==> config.mk <==
export PLATFORM = ihp-sg13g2
export DESIGN_NAME = tans_bit_packer
export DESIGN_NICKNAME = d
export VERILOG_FILES = /design/src/rtl/tans_bit_packer.sv
export SDC_FILE = /design/constraint.sdc
export NUM_CORES = 1
export LEC_CHECK = 0
export BUFFER_PORTS_ARGS = -buffer_cell sg13g2_buf_1
export CORE_UTILIZATION = 39
export CTS_CLUSTER_DIAMETER = 80
export DETAILED_ROUTE_END_ITERATION = 6
export PLACE_DENSITY = 0.63
export SLEW_MARGIN = 20
export SYNTH_ARGS = -nofsm -noshare
export SYNTH_HDL_FRONTEND = slang
export SYNTH_SLANG_ARGS = --single-unit
==> constraint.sdc <==
create_clock -name PHI -period 1.4 [get_ports PHI]
set_input_delay 0.28 -clock PHI [delete_from_list [all_inputs] [get_ports PHI]]
set_output_delay 0.28 -clock PHI [all_outputs]
set_load 0.02 [all_outputs]
==> src/rtl/tans_bit_packer.sv <==
`default_nettype none
// ============================================================================
// Module   : tans_bit_packer
// Purpose  : Packs 0..3-bit recoder symbols LSB-first into OUT_W-bit words,
//            appends the final tANS state at flush and zero-pads the tail.
// Revision : 1.0
// ============================================================================
module tans_bit_packer #(
    parameter int OUT_W   = 8,
    parameter int ACC_W   = 16,
    parameter int STATE_W = 4,
    parameter int BITS_W  = 12
) (
    input  logic               PHI,
    input  logic               RST_N,
    input  logic               I_F,
    input  logic               I_V,
    input  logic [1:0]         BTR,
    input  logic [2:0]         o_stream,
    input  logic               FLUSH,
    input  logic [STATE_W-1:0] final_state,
    input  logic               O_RDY,
    output logic               O_VLD,
    output logic [OUT_W-1:0]   O_WORD,
    output logic               O_LAST,
    output logic [BITS_W-1:0]  O_BITS,
    output logic               O_DONE,
    output logic               O_OVF
);

    localparam int ADD_W  = 3 + STATE_W;
    localparam int WIDE_W = ACC_W + ADD_W;
    localparam int CNT_W  = $clog2(ACC_W + 1);
    localparam int NADD_W = $clog2(ADD_W + 1);
    localparam int SUM_W  = $clog2(WIDE_W + 1);

    localparam logic [CNT_W-1:0] c_OUT_W_CNT = CNT_W'(OUT_W);
    localparam logic [CNT_W-1:0] c_ACC_W_CNT = CNT_W'(ACC_W);
    localparam logic [SUM_W-1:0] c_ACC_W_SUM = SUM_W'(ACC_W);

    typedef enum logic [1:0] {
        ST_RUN   = 2'd0,
        ST_DRAIN = 2'd1,
        ST_DONE  = 2'd2
    } state_t;

    state_t              state_q, state_d;
    logic [ACC_W-1:0]    acc_q,   acc_d;
    logic [CNT_W-1:0]    cnt_q,   cnt_d;
    logic [BITS_W-1:0]   bits_q,  bits_d;
    logic                ovf_q,   ovf_d;

    logic                w_vld;
    logic                w_last;
    logic                w_xfer;
    logic                w_take_in;
    logic                w_take_fs;
    logic [ACC_W-1:0]    w_base;
    logic [CNT_W-1:0]    w_bcnt;
    logic [2:0]          w_in_mask;
    logic [1:0]          w_nin;
    logic [ADD_W-1:0]    w_data;
    logic [NADD_W-1:0]   w_nadd;
    logic [WIDE_W-1:0]   w_wide;
    logic [SUM_W-1:0]    w_sum;
    logic                w_over;

    // Datapath: shift out a transferred word, then append this cycle's bits
    // at the surviving fill level.
    always_comb begin
        w_vld     = 1'b0;
        w_last    = 1'b0;
        case (state_q)
            ST_RUN:   w_vld = (cnt_q >= c_OUT_W_CNT);
            ST_DRAIN: begin
                w_vld  = (cnt_q != '0);
                w_last = (cnt_q <= c_OUT_W_CNT);
            end
            default:  w_vld = 1'b0;
        endcase
        w_xfer    = w_vld && O_RDY;
        w_base    = w_xfer ? (acc_q >> OUT_W) : acc_q;
        if (!w_xfer) begin
            w_bcnt = cnt_q;
        end else if (cnt_q > c_OUT_W_CNT) begin
            w_bcnt = cnt_q - c_OUT_W_CNT;
        end else begin
            w_bcnt = '0;
        end
        w_take_in = (state_q == ST_RUN) && I_V;
        w_take_fs = (state_q == ST_RUN) && FLUSH;
        w_in_mask = 3'((4'd1 << BTR) - 4'd1);
        w_nin     = w_take_in ? BTR : 2'd0;
        w_data    = ADD_W'(w_take_in ? (o_stream & w_in_mask) : 3'd0);
        if (w_take_fs) begin
            w_data = w_data | (ADD_W'(final_state) << w_nin);
        end
        w_nadd    = NADD_W'(w_nin) + (w_take_fs ? NADD_W'(STATE_W) : NADD_W'(0));
        w_wide    = {{ADD_W{1'b0}}, w_base} | (WIDE_W'(w_data) << w_bcnt);
        w_sum     = SUM_W'(w_bcnt) + SUM_W'(w_nadd);
        w_over    = (w_sum > c_ACC_W_SUM);
    end

    always_comb begin
        state_d = state_q;
        acc_d   = w_wide[ACC_W-1:0];
        cnt_d   = w_over ? c_ACC_W_CNT : CNT_W'(w_sum);
        bits_d  = bits_q + BITS_W'(w_nadd);
        ovf_d   = ovf_q | w_over;
        case (state_q)
            ST_RUN: begin
                if (FLUSH) begin
                    state_d = ST_DRAIN;
                end
            end
            ST_DRAIN: begin
                if (cnt_q == '0 || (w_xfer && w_last)) begin
                    acc_d   = '0;
                    cnt_d   = '0;
                    state_d = ST_DONE;
                end
            end
            ST_DONE: begin
                acc_d = '0;
                cnt_d = '0;
                if (I_F) begin
                    bits_d  = '0;
                    state_d = ST_RUN;
                end
            end
            default: begin
                acc_d   = '0;
                cnt_d   = '0;
                state_d = ST_RUN;
            end
        endcase
    end

    always_ff @(posedge PHI) begin
        if (!RST_N) begin
            state_q <= ST_RUN;
            acc_q   <= '0;
            cnt_q   <= '0;
            bits_q  <= '0;
            ovf_q   <= 1'b0;
        end else begin
            state_q <= state_d;
            acc_q   <= acc_d;
            cnt_q   <= cnt_d;
            bits_q  <= bits_d;
            ovf_q   <= ovf_d;
        end
    end

    assign O_VLD  = w_vld;
    assign O_LAST = w_last;
    assign O_WORD = acc_q[OUT_W-1:0];
    assign O_BITS = bits_q;
    assign O_DONE = (state_q == ST_DONE);
    assign O_OVF  = ovf_q;

endmodule
`default_nettype wire
Word level (Yosys, flattened, before mapping)
Index checks and enable logic that the tools add are counted.

word-level totals
  register bits after elaboration = 36
  bits of input ports = 15
  output and inout port bits = 24
  word-level logic and storage cells = 55

operators by class
  add/subtract/negate cells = 5
  magnitude comparators = 4
  equality and inequality tests = 5
  shifts and indexed selects = 3
  multiplexer cells = 20
  bitwise gates (word level) = 4
  reduce and logical (&&, ||, !) cells = 9

operators with widths
  kind                   number
  $mux W16               2
  $pmux W16 S2           1
  $mux W12               2
  $mux W5                4
  $or A16 B16 Y16        1
  $shl A7 B5 Y16         1
  $add A12 B3 Y12        1
  $pmux W5 S2            1
  $mux W2                4
  $mux W7                1
  $or A3 B7 Y7           1
  $shl A4 B2 Y7          1
  $mux W3                2
  $ne A2 B2 Y1 const B   3
  $pmux W2 S3            1
  $add A5 B3 Y5          1
  $ge A5 B4 Y1 const B   1
  $gt A5 B4 Y1 const B   1
  $gt A5 B5 Y1 const B   1
  $le A5 B4 Y1 const B   1
  $logic_not A5 Y1       1
  $reduce_bool A5 Y1     1
  $sub A5 B4 Y5 const B  1
  $logic_and A1 B1 Y1    4
  other kinds (12)       12

Logic depth before layout (Yosys ltp)
Gate-level depths: netlist (run 1).

  depth after elaboration = 10
  gate-level depth with buffers = 11
  gate-level depth less buffers = 7

Worst setup path after synthesis (run 1)
Ideal clock, no wire load.

  path kind = input to register
  from = input port O_RDY
  to = register acc_q[7]
  setup time = 0.118 ns
  arrival = 1.356 ns
  data required time = 1.282 ns
  setup slack = -0.074 ns
  stages = 10
  path buffers = 4
  cell sequence = buf_8 -> nand3b_1 -> buf_4 -> o21ai_1 -> buf_1 -> buf_2 -> mux4_1 -> a221oi_1 -> o21ai_1 -> and2_1

between the ends
  cells in the longest elaborated chain, start to end = 6
  elaborated cells on any way between the ends = 9
  classes of those cells = shift (1); mux (4); bitwise (1); reduce/logical (3)

ends and longest elaborated chain
  item                    line  text
  start: declaration      22    input logic O_RDY,
  $logic_and A1 B1 Y1 *   81    w_xfer = w_vld && O_RDY;
  $mux W5                 83    if (!w_xfer) begin
  $shl A7 B5 Y16          99    w_wide = {{ADD_W{1'b0}}, w_base} | (WIDE_W'(w_data) << w_bcnt);
  $or A16 B16 Y16         99
  $mux W16                117   if (cnt_q == '0 || (w_xfer && w_last)) begin
  $pmux W16 S2 *          110   case (state_q)
  end signal: assignment  142   acc_q <= '0;
  end signal: assignment  148   acc_q <= acc_d;
  end: declaration        48    logic [ACC_W-1:0] acc_q, acc_d;

Mark *: on every way between the ends. The rest lies on a longest branch, timed or not.
A chain may end at the register's enable or synchronous reset.

Worst setup path in the final report (run 1)
  from = register state_q[1]
  to = register cnt_q[1]

between the ends
  cells in the longest elaborated chain, start to end = 9
  elaborated cells on any way between the ends = 18
  classes of those cells = add/sub (2); order compare (1); eq/ne (1); mux (8); reduce/logical (6)

ends and longest elaborated chain
  item                                              line    text
  start: declaration                                47      state_t state_q, state_d;
  start signal: assignment                          147     state_q <= state_d;
  $logic_not A2 Y1 or $eq A2 B1 Y1 (tied branches)  n/a
  $logic_and A1 B1 Y1 (tied with other cells)       90      w_take_in = (state_q == ST_RUN) && I_V;
  $mux W2 (tied with other cells)                   93      w_nin = w_take_in ? BTR : 2'd0;
  $add A2 B3 Y3 or $mux W5 (tied branches)          98, 83
  $add A5 B3 Y5                                     100     w_sum = SUM_W'(w_bcnt) + SUM_W'(w_nadd);
  $gt A5 B5 Y1                                      101     w_over = (w_sum > c_ACC_W_SUM);
  $mux W5                                           107     cnt_d = w_over ? c_ACC_W_CNT : CNT_W'(w_sum);
  $mux W5                                           117
  $pmux W5 S2 *                                     110
  end signal: assignment                            149     cnt_q <= cnt_d;
  end: declaration                                  49      logic [CNT_W-1:0] cnt_q, cnt_d;

Marked as above.

==> metrics, run 1 <==
status complete, but fails checks; failing checks negative setup slack; critical path class reg -> reg; Routed WL 12500 um; Arr. time, crit path 1.64 ns; gr usage total 7.17%; first-pass GRT wire length 19900 um; Distinct cells, synth 36; row count 31; IO Count 39; Avg WL per Cell 21.3 um; hold_sp I_F; P&R area growth vs syn 29.4%; Pwr Total 3.00 mW; syn_area_per_cell 14.0 um^2; clock buffer depth 2; Skew-Pair Late Insertion Delay 0.24 ns; GP Congestion 0.494; detail-routed via count per cell 5.86; max-fanout violation count 0; Crit. Startpoint state_q[1]$_SDFFE_PN0P_; Critical-path top delay cell dfrbpq_2; Nets 601; TritonCTS Buffers 9; gr ovfl total 0; Yosys reg bits 36; Hold Crit Class in -> reg; reg-to-reg startpoint state_q[1]$_SDFFE_PN0P_; post-synthesis sequential area ratio 31.7%; Least-Margin Pin Slew 0.293 ns; Setup crit end kind flop; vias in the first global route 3273; DIE HEIGHT 154 um; DRT Pass-1 Iters 4; vias post-DR 3446; final hold viol count 0; period utilization 108%; setup ws final -0.117 ns; Placed Instance Area 6500 um^2; Pwr Density 416 nW/um^2; worst path required time 1.52 ns; Fmax 0.659 GHz; Layout Skew 0.0113 ns; ANT cells 0; Slew Viols, Final 0; most frequent cells in the layout 143 x buf_1, 36 x tiehi, 35 x o21ai_1; largest net degree at the start of global routing 9; ANT nets after route 0; relative slew slack 88.3%; CTS H-tree depth 3; initial antenna violation count 0; CTS tree done; Die ar. 23800 um^2; Crit path largest cell delay 0.22 ns; clock sink count 36; crit-path max FO 6; Iter 0 DRT Violations 235; # DRC 0; crit path cell chain nor2_2 -> buf_8 -> buf_1 -> nand2_2 -> o21ai_1 -> o21ai_1 -> buf_2 -> or3_1 -> a221oi_1 -> buf_2 -> nor3_1; tapcell count 0; Initial Util 39.9%; max cap viols 0; Yosys warnings 1; reg2reg setup slack -0.12 ns; Setup crit start kind flop; CTS clk-pin slew, worst paths 0.04 ns; Port-buffer cells 38; Setup violations, final 22; CTS root buf buf_4; final instance area 7200 um^2; crit-path leading delay family compound AO/OA/AOI/OAI gates; Synth Instances 397; Post-DP HPWL 9570 um; Max VDD drop 4750 uV; Synth Cell Area 5560 um^2; share of cells above drive strength 1 17.5%; Worst Path Buf+Inv 4; Core Box Area 13900 um^2; leak pwr 455 nW; RSZ-0062 raised after global routing true; die width 154 um; Min Clock Period, post-route 1.52 ns; commonest non-fill, non-tap cell in the layout buf_1
## path summary, 6_finish.rpt
kind,end,cells past startpoint
hold / removal,state_q[1]$_SDFFE_PN0P_,4
setup / recovery,cnt_q[1]$_SDFF_PN0_,11
hold reg to reg,acc_q[14]$_SDFF_PN0_,2
setup reg to reg,cnt_q[1]$_SDFF_PN0_,11
## tightest hold or removal path, delay by kind of cell
family          cells  cell delay (ns)
simple gates        1             0.04
buf+inv             2             0.09
compound gates      1             0.07
## cells by family after synthesis
| logic type | after synthesis | synth area share (%) |
|---|---|---|
| simple gates | 164 | 26.8 |
| compound gates | 101 | 18.8 |
| buf+inv | 61 | 11.7 |
| flops | 36 | 31.7 |
| mux | 20 | 7.25 |
| xor+xnor | 14 | 3.66 |
| other cells | 1 | 0.131 |
## Yosys cell counts (all sizes together)
master   n  area (um^2)
nor4    10          109
and3     8          102
a22oi   12          130
o21ai   35          318
xnor2   10          145
a21oi   33          305
nand3b   2         25.4
nand2   31          232
a221oi  13          189
mux2    18          327
nand2b   9         81.6
and2    15          136
nand3    7         63.5
nor2    35          265
or2      6         54.4
nand4    6         65.3
nor3    18          178
buf     46          570
a21o     8          102
inv     15         81.6
tiehi    1         7.26
dfrbpq  36         1760
xor2     4         58.1
or3      3         38.1
mux4     2         76.2
nor2b   12          109
and4     2         29.0
## registers in the layout, summed over array words and instances (netlist names)
| signal | cells |
|---|---|
| acc_q | 16 |
| state_q | 2 |
| O_BITS | 12 |
| cnt_q | 5 |
| O_OVF | 1 |
## routing by layer
layer	share of wire [%]	routed length (um)	vias up	GRT usage [%]
Metal1	-	-	1758	-
Metal2	53	6660	1560	18.8
Metal3	42	5250	128	10.8
Metal4	4.8	606	0	0.0767
Metal5	0	0	-	0
## where the power goes
part	switching, mW	internal [mW]
Combinational	0.521	0.441
Clock	0.272	0.244
Sequential	0.0301	1.49
## per-stage QoR
stage / TNS, ns / cells / hold WS, ns / utilization (%) / setup slack, ns
after floorplan: -0.298 / 432 / 0.268 / - / -0.0597
final: -1.21 / 588 / 0.272 / 51.6 / -0.117
after detailed placement: -5.35 / 552 / 0.291 / 46.6 / -0.295
after global placement: -4.61 / 552 / 0.281 / 46.6 / -0.304
after global routing: -3.87 / 588 / 0.255 / 51.6 / -0.221
after CTS: -0.447 / 576 / 0.265 / 49.2 / -0.0623
## what timing repair did
item,4_1_cts,5_1_grt
gates resized for setup,27,46
hold buffers,0,0
pin swaps,18,29
setup endpoints to repair,25,32
setup buffers,12,13
## cell type report
| class | count | area (um^2) |
|---|---|---|
| fillers | 833 | 6750 |
| multi-input cells | 299 | 3330 |
| flip-flops and latches | 36 | 1770 |
| repair buffers | 189 | 1600 |
| tie cells | 36 | 261 |
| clock buffers | 9 | 131 |
| inverters | 15 | 83.5 |
| clock inverters | 4 | 21.8 |
No activity file was read; power rests on OpenSTA's default activity.
==> run 2: changes to the inputs <==
--- a/config.mk
+++ b/config.mk
@@ -9,7 +9,8 @@
 export CORE_UTILIZATION = 39
 export CTS_CLUSTER_DIAMETER = 80
 export DETAILED_ROUTE_END_ITERATION = 6
-export PLACE_DENSITY = 0.63
+export PLACE_DENSITY = 0.61
+export SKIP_CTS_REPAIR_TIMING = 1
 export SLEW_MARGIN = 20
 export SYNTH_ARGS = -nofsm -noshare
 export SYNTH_HDL_FRONTEND = slang
==> constraint.sdc (replaced) <==
create_clock -name PHI -period 1.5 [get_ports PHI]
set_input_delay 0.3 -clock PHI [delete_from_list [all_inputs] [get_ports PHI]]
set_output_delay 0.3 -clock PHI [all_outputs]
set_load 0.02 [all_outputs]
==> run 2 against run 1 <==
Compared with the run above: the flow still finishes with violations (negative setup slack); combinational power fell by 14%; final area fell by 4.1%; register-to-register slack improved by 0.11 ns; hold slack improved by 0.018 ns; sequential share of layout area rose by 1.0 points; critical path depth did not move; setup slack improved by 0.11 ns; core utilization fell by 2.1 points; clock-buffer cell count did not move; global-route usage fell by 0.079 points; clock skew fell by 0.0042 ns.
==> metrics, run 2 (same netlist as run 1, synthesis figures left out) <==
vias post-DR 3234 (-6.2%); ANT cells 0 (unchanged); Setup crit end kind flop; RSZ-0062 raised after global routing true; leak pwr 464 nW (+1.9%); CTS root buf buf_4; Routed WL 12000 um (-4.4%); vias in the first global route 3359 (+2.6%); Layout Skew 0.00711 ns (-0.00423 ns); Hold Crit Class in -> reg; Skew-Pair Late Insertion Delay 0.23 ns (about the same); DIE HEIGHT 154 um (unchanged); max cap viols 0 (unchanged); max FFs per register 16 (unchanged); # DRC 0 (unchanged); Setup violations, final 1 (-95%); critical path class reg -> reg; share of cells above drive strength 1 11.5% (-6.0 points); Placed Instance Area 6470 um^2 (-0.47%); final instance area 6900 um^2 (-4.1%); IO Count 39 (unchanged); Fillers 882 (+5.9%); Iter 0 DRT Violations 253 (+7.7%); placed cell count 538 (-2.5%); failing checks negative setup slack; GP Congestion 0.495 (+0.12%); Arr. time, crit path 1.62 ns (-0.02 ns); Initial Util 39.9% (unchanged); Die ar. 23800 um^2 (unchanged); final hold viol count 0 (unchanged); Port-buffer cells 38 (unchanged); relative slew slack 86.0% (-2.3 points); status complete, but fails checks; commonest non-fill, non-tap cell in the layout buf_1; max-fanout violation count 0 (unchanged); detail-routed via count per cell 5.73 (-2.2%); tapcell count 0 (unchanged); crit-path max FO 7 (+1); Fmax 0.665 GHz (+0.81%); Least-Margin Pin Slew 0.351 ns (+0.0584 ns); Post-DP HPWL 9520 um (-0.58%); first-pass GRT wire length 19800 um (-0.29%); gr ovfl total 0 (unchanged); gr usage total 7.09% (-0.079 points); Pwr Density 396 nW/um^2 (-4.9%); most frequent cells in the layout 133 x buf_1, 36 x tiehi, 35 x o21ai_1; Cell Count, Final, Fillers Out 564 (-4.1%); Top reg by flops acc_q; row count 31 (unchanged); worst path required time 1.61 ns (+0.09 ns); initial antenna violation count 0 (unchanged); setup ws final -0.00458 ns (+0.112 ns); period utilization 100% (-8.0 points); Core Box Area 13900 um^2 (unchanged); multi-input logic area 3220 um^2 (-3.3%); Max VDD drop 4150 uV (-12%); DRT Pass-1 Iters 4 (unchanged); Nets 577 (-4.0%); clock buffer depth 2 (unchanged); Setup crit start kind flop; Slew Viols, Final 0 (unchanged); CTS H-tree depth 3 (unchanged); FF/Latch Area 1770 um^2 (unchanged); ANT nets after route 0 (unchanged); Post-Route Setup TNS -0.00458 ns (+1.21 ns); reg-to-reg startpoint state_q[1]$_SDFFE_PN0P_; P&R area growth vs syn 24.2%; die width 154 um (unchanged); Avg WL per Cell 21.2 um (-0.38%); Crit. Startpoint state_q[1]$_SDFFE_PN0P_; TritonCTS Buffers 9 (unchanged); largest net degree at the start of global routing 9 (unchanged); Min Clock Period, post-route 1.50 ns (-0.0122 ns); clock sink count 36 (unchanged); CTS clk-pin slew, worst paths 0.04 ns (about the same); Pwr Total 2.73 mW (-8.8%); CTS tree done; hold_sp RST_N
run 2: cell types whose count changed in the layout (fill, tap and decap cells not counted), sizes merged:
cell and delta:
buf -24
run 2: critical path, cell delays in order, from the launching register on:
cell and delay [ns]:
dfrbpq_2 0.21, nor2_2 0.09, buf_8 0.10, buf_1 0.07, nand3_1 0.09, a221oi_1 0.17
buf_2 0.12, mux4_1 0.18, a221oi_1 0.09, buf_2 0.11, o21ai_1 0.08, and2_1 0.10
run 2: worst paths after layout:
kind,end,slack [ns],cells after the start
worst min-delay path,cnt_q[3]$_SDFF_PN0_,0.29,3
worst min register to register,acc_q[14]$_SDFF_PN0_,0.30,2
worst max-delay path,acc_q[7]$_SDFF_PN0_,-0.005,11
worst max register to register,acc_q[7]$_SDFF_PN0_,-0.005,11
run 2: metal layers:
| metal | global-route usage (%) | vias up | wire length [um] |
|---|---|---|---|
| Metal5 | 0 | - | 27 |
| Metal3 | 10.9 | 78 | 5060 |
| Metal1 | - | 1713 | - |
| Metal4 | 0.0959 | 2 | 485 |
| Metal2 | 18.3 | 1441 | 6390 |
run 2: through the flow:
stage | hold WS, ns | setup slack, ns | utilization, %
after floorplan | 0.268 | 0.00620 | -
after global placement | 0.283 | -0.197 | 46.4
after detailed placement | 0.293 | -0.217 | 46.4
after CTS | 0.280 | -0.0712 | 47.5
after global routing | 0.290 | -0.114 | 49.5
final | 0.291 | -0.00458 | 49.5
run 2: where the power goes:
part           switching [mW]  total (mW)  internal, mW
registers              0.0298        1.42          1.39
logic                   0.451       0.830         0.379
clock network           0.256       0.484         0.228
run 2: final cells by class:
type | count | area share [%]
clock inverters | 4 | 0.315
flip-flops and latches | 36 | 25.6
tie cells | 36 | 3.79
inverters | 15 | 1.18
repair buffers | 165 | 20.5
multi-input cells | 299 | 46.7
clock buffers | 9 | 1.89
==> run 3: changes to the inputs <==
==> constraint.sdc (replaced) <==
create_clock -name PHI -period 1.9 [get_ports PHI]
set_input_delay 0.38 -clock PHI [delete_from_list [all_inputs] [get_ports PHI]]
set_output_delay 0.38 -clock PHI [all_outputs]
set_load 0.02 [all_outputs]
==> run 3 against run 2 <==
Compared with the run above: the run now ends clean; sequential cell count unchanged; die area unchanged; combinational power shrank 38%; via count down 8.4%; final area down 14%; largest cell class unchanged; wire length is 7.0% lower; core utilization decreased by 6.7 points; largest power group unchanged; clock skew down 0.00077 ns; sequential share of layout area rose by 3.9 points.
==> metrics, run 3 (same netlist as run 1, synthesis figures left out) <==
RSZ-0062 raised after global routing false; Slew Viols, Final 0 (unchanged); Arr. time, crit path 1.86 ns (+0.24 ns); multi-input logic area 3140 um^2 (-2.6%); Crit. Startpoint state_q[0]$_SDFFE_PN0P_; largest net degree at the start of global routing 9 (unchanged); Port-buffer cells 38 (unchanged); Setup crit end kind flop; # DRC 0 (unchanged); Die ar. 23800 um^2 (unchanged); Routed WL 11100 um (-7.0%); Setup crit start kind flop; GP Congestion 0.494 (-0.28%); Avg WL per Cell 23.3 um (+9.7%); Top reg by flops acc_q; IO Count 39 (unchanged); ANT cells 0 (unchanged); CTS clk-pin slew, worst paths 0.05 ns (about the same); Min Clock Period, post-route 1.75 ns (+0.244 ns); gr ovfl total 0 (unchanged); Least-Margin Pin Slew 0.326 ns (-0.0250 ns); CP endpoint acc_q[15]$_SDFF_PN0_; Fillers 919 (+4.2%); max-fanout violation count 0 (unchanged); Iter 0 DRT Violations 217 (-14%); vias in the first global route 3017 (-10%); reg2reg setup slack 0.15 ns (+0.16 ns); P&R area growth vs syn 7.38%; Max VDD drop 3440 uV (-17%); reg-to-reg startpoint state_q[0]$_SDFFE_PN0P_; Nets 491 (-15%); die width 154 um (unchanged); tapcell count 0 (unchanged); Post-Route Setup TNS 0 ns (+0.00458 ns); CTS tree done; Skew-Pair Late Insertion Delay 0.23 ns (about the same); ANT nets after route 0 (unchanged); worst path required time 2.01 ns (+0.40 ns); TritonCTS Buffers 9 (unchanged); share of cells above drive strength 1 3.77% (-7.8 points); final hold viol count 0 (unchanged); CTS root buf buf_4; first-pass GRT wire length 18400 um (-6.9%); relative slew slack 87.0% (+1.0 points); Layout Skew 0.00635 ns (-0.000766 ns); Initial Util 39.9% (unchanged); final core utilization 42.8% (-6.7 points); Fmax 0.572 GHz (-14%); max cap viols 0 (unchanged); CTS H-tree depth 3 (unchanged); Post-DP HPWL 8920 um (-6.3%); clock buffer depth 2 (unchanged); max FFs per register 16 (unchanged); DIE HEIGHT 154 um (unchanged); hold_sp acc_q[14]$_SDFF_PN0_; Pwr Density 337 nW/um^2 (-15%); period utilization 92.0% (-8.3 points); DRT Pass-1 Iters 4 (unchanged); crit-path max FO 7 (unchanged); critical path class reg -> reg; Reg2Reg Capture Point acc_q[15]$_SDFF_PN0_; reg2reg path depth 8 (-3); most frequent cells in the layout 79 x buf_1, 36 x dfrbpq_1, 36 x tiehi; vias post-DR 2962 (-8.4%); Hold Crit Class reg -> reg; initial antenna violation count 0 (unchanged); clock sink count 36 (unchanged); status complete, no violations; detail-routed via count per cell 6.20 (+8.1%); row count 31 (unchanged); leak pwr 509 nW (+9.7%); gr usage total 6.58% (-0.51 points); Core Box Area 13900 um^2 (unchanged); Setup violations, final 0 (-1); FF/Latch Area 1760 um^2 (-0.21%); commonest non-fill, non-tap cell in the layout buf_1
run 3: per-layer routing:
| metal | global-route usage (%) | vias to the layer above | routed length, um |
|---|---|---|---|
| Metal1 | - | 1538 | - |
| Metal5 | 0 | - | 0 |
| Metal3 | 10.2 | 86 | 4980 |
| Metal4 | 0.0959 | 0 | 485 |
| Metal2 | 16.8 | 1338 | 5660 |
run 3: how the worst min path moves through the flow:
stage,endpoint,slack [ns],depth (start not counted)
final,acc_q[14]$_SDFF_PN0_,0.30,2
after global placement,acc_q[14]$_SDFF_PN0_,0.28,2
after CTS,acc_q[14]$_SDFF_PN0_,0.30,2
after detailed placement,acc_q[14]$_SDFF_PN0_,0.28,2
after floorplan,acc_q[14]$_SDFF_PN0_,0.27,2
after global routing,acc_q[14]$_SDFF_PN0_,0.32,2
run 3: report_power, final:
part,switching (mW),internal (mW)
logic,0.318,0.196
registers,0.0293,1.10
clock network,0.193,0.180
run 3: final cells by class:
cell class | instances | share of cell area, %
Inverter | 15 | 1.37
Tie cell | 36 | 4.38
Multi-Input combinational cell | 299 | 52.6
Sequential cell | 36 | 29.5
Clock inverter | 4 | 0.365
Clock buffer | 9 | 2.19
Timing Repair Buffer | 79 | 9.60
run 3: stage by stage:
stage | area [um^2] | cells | hold slack (ns) | worst slack, ns | power [mW]
after floorplan | 5810 | 432 | 0.268 | 0.326 | 1.56
after global placement | 5820 | 465 | 0.281 | 0.0804 | 1.64
after detailed placement | 5820 | 465 | 0.285 | 0.0350 | 1.65
after CTS | 5970 | 478 | 0.296 | 0.172 | 2.03
after global routing | 5970 | 478 | 0.319 | 0.0368 | 2.12
final | 5970 | 478 | 0.295 | 0.151 | 2.01
run 3: critical path, cell delays in order (launching register included):
cell and delay (ns):
dfrbpq_1 0.24, nor2_2 0.20, buf_1 0.16, nand4_1 0.13, a221oi_1 0.26, mux4_1 0.28
a221oi_1 0.14, o21ai_1 0.12, and2_1 0.10
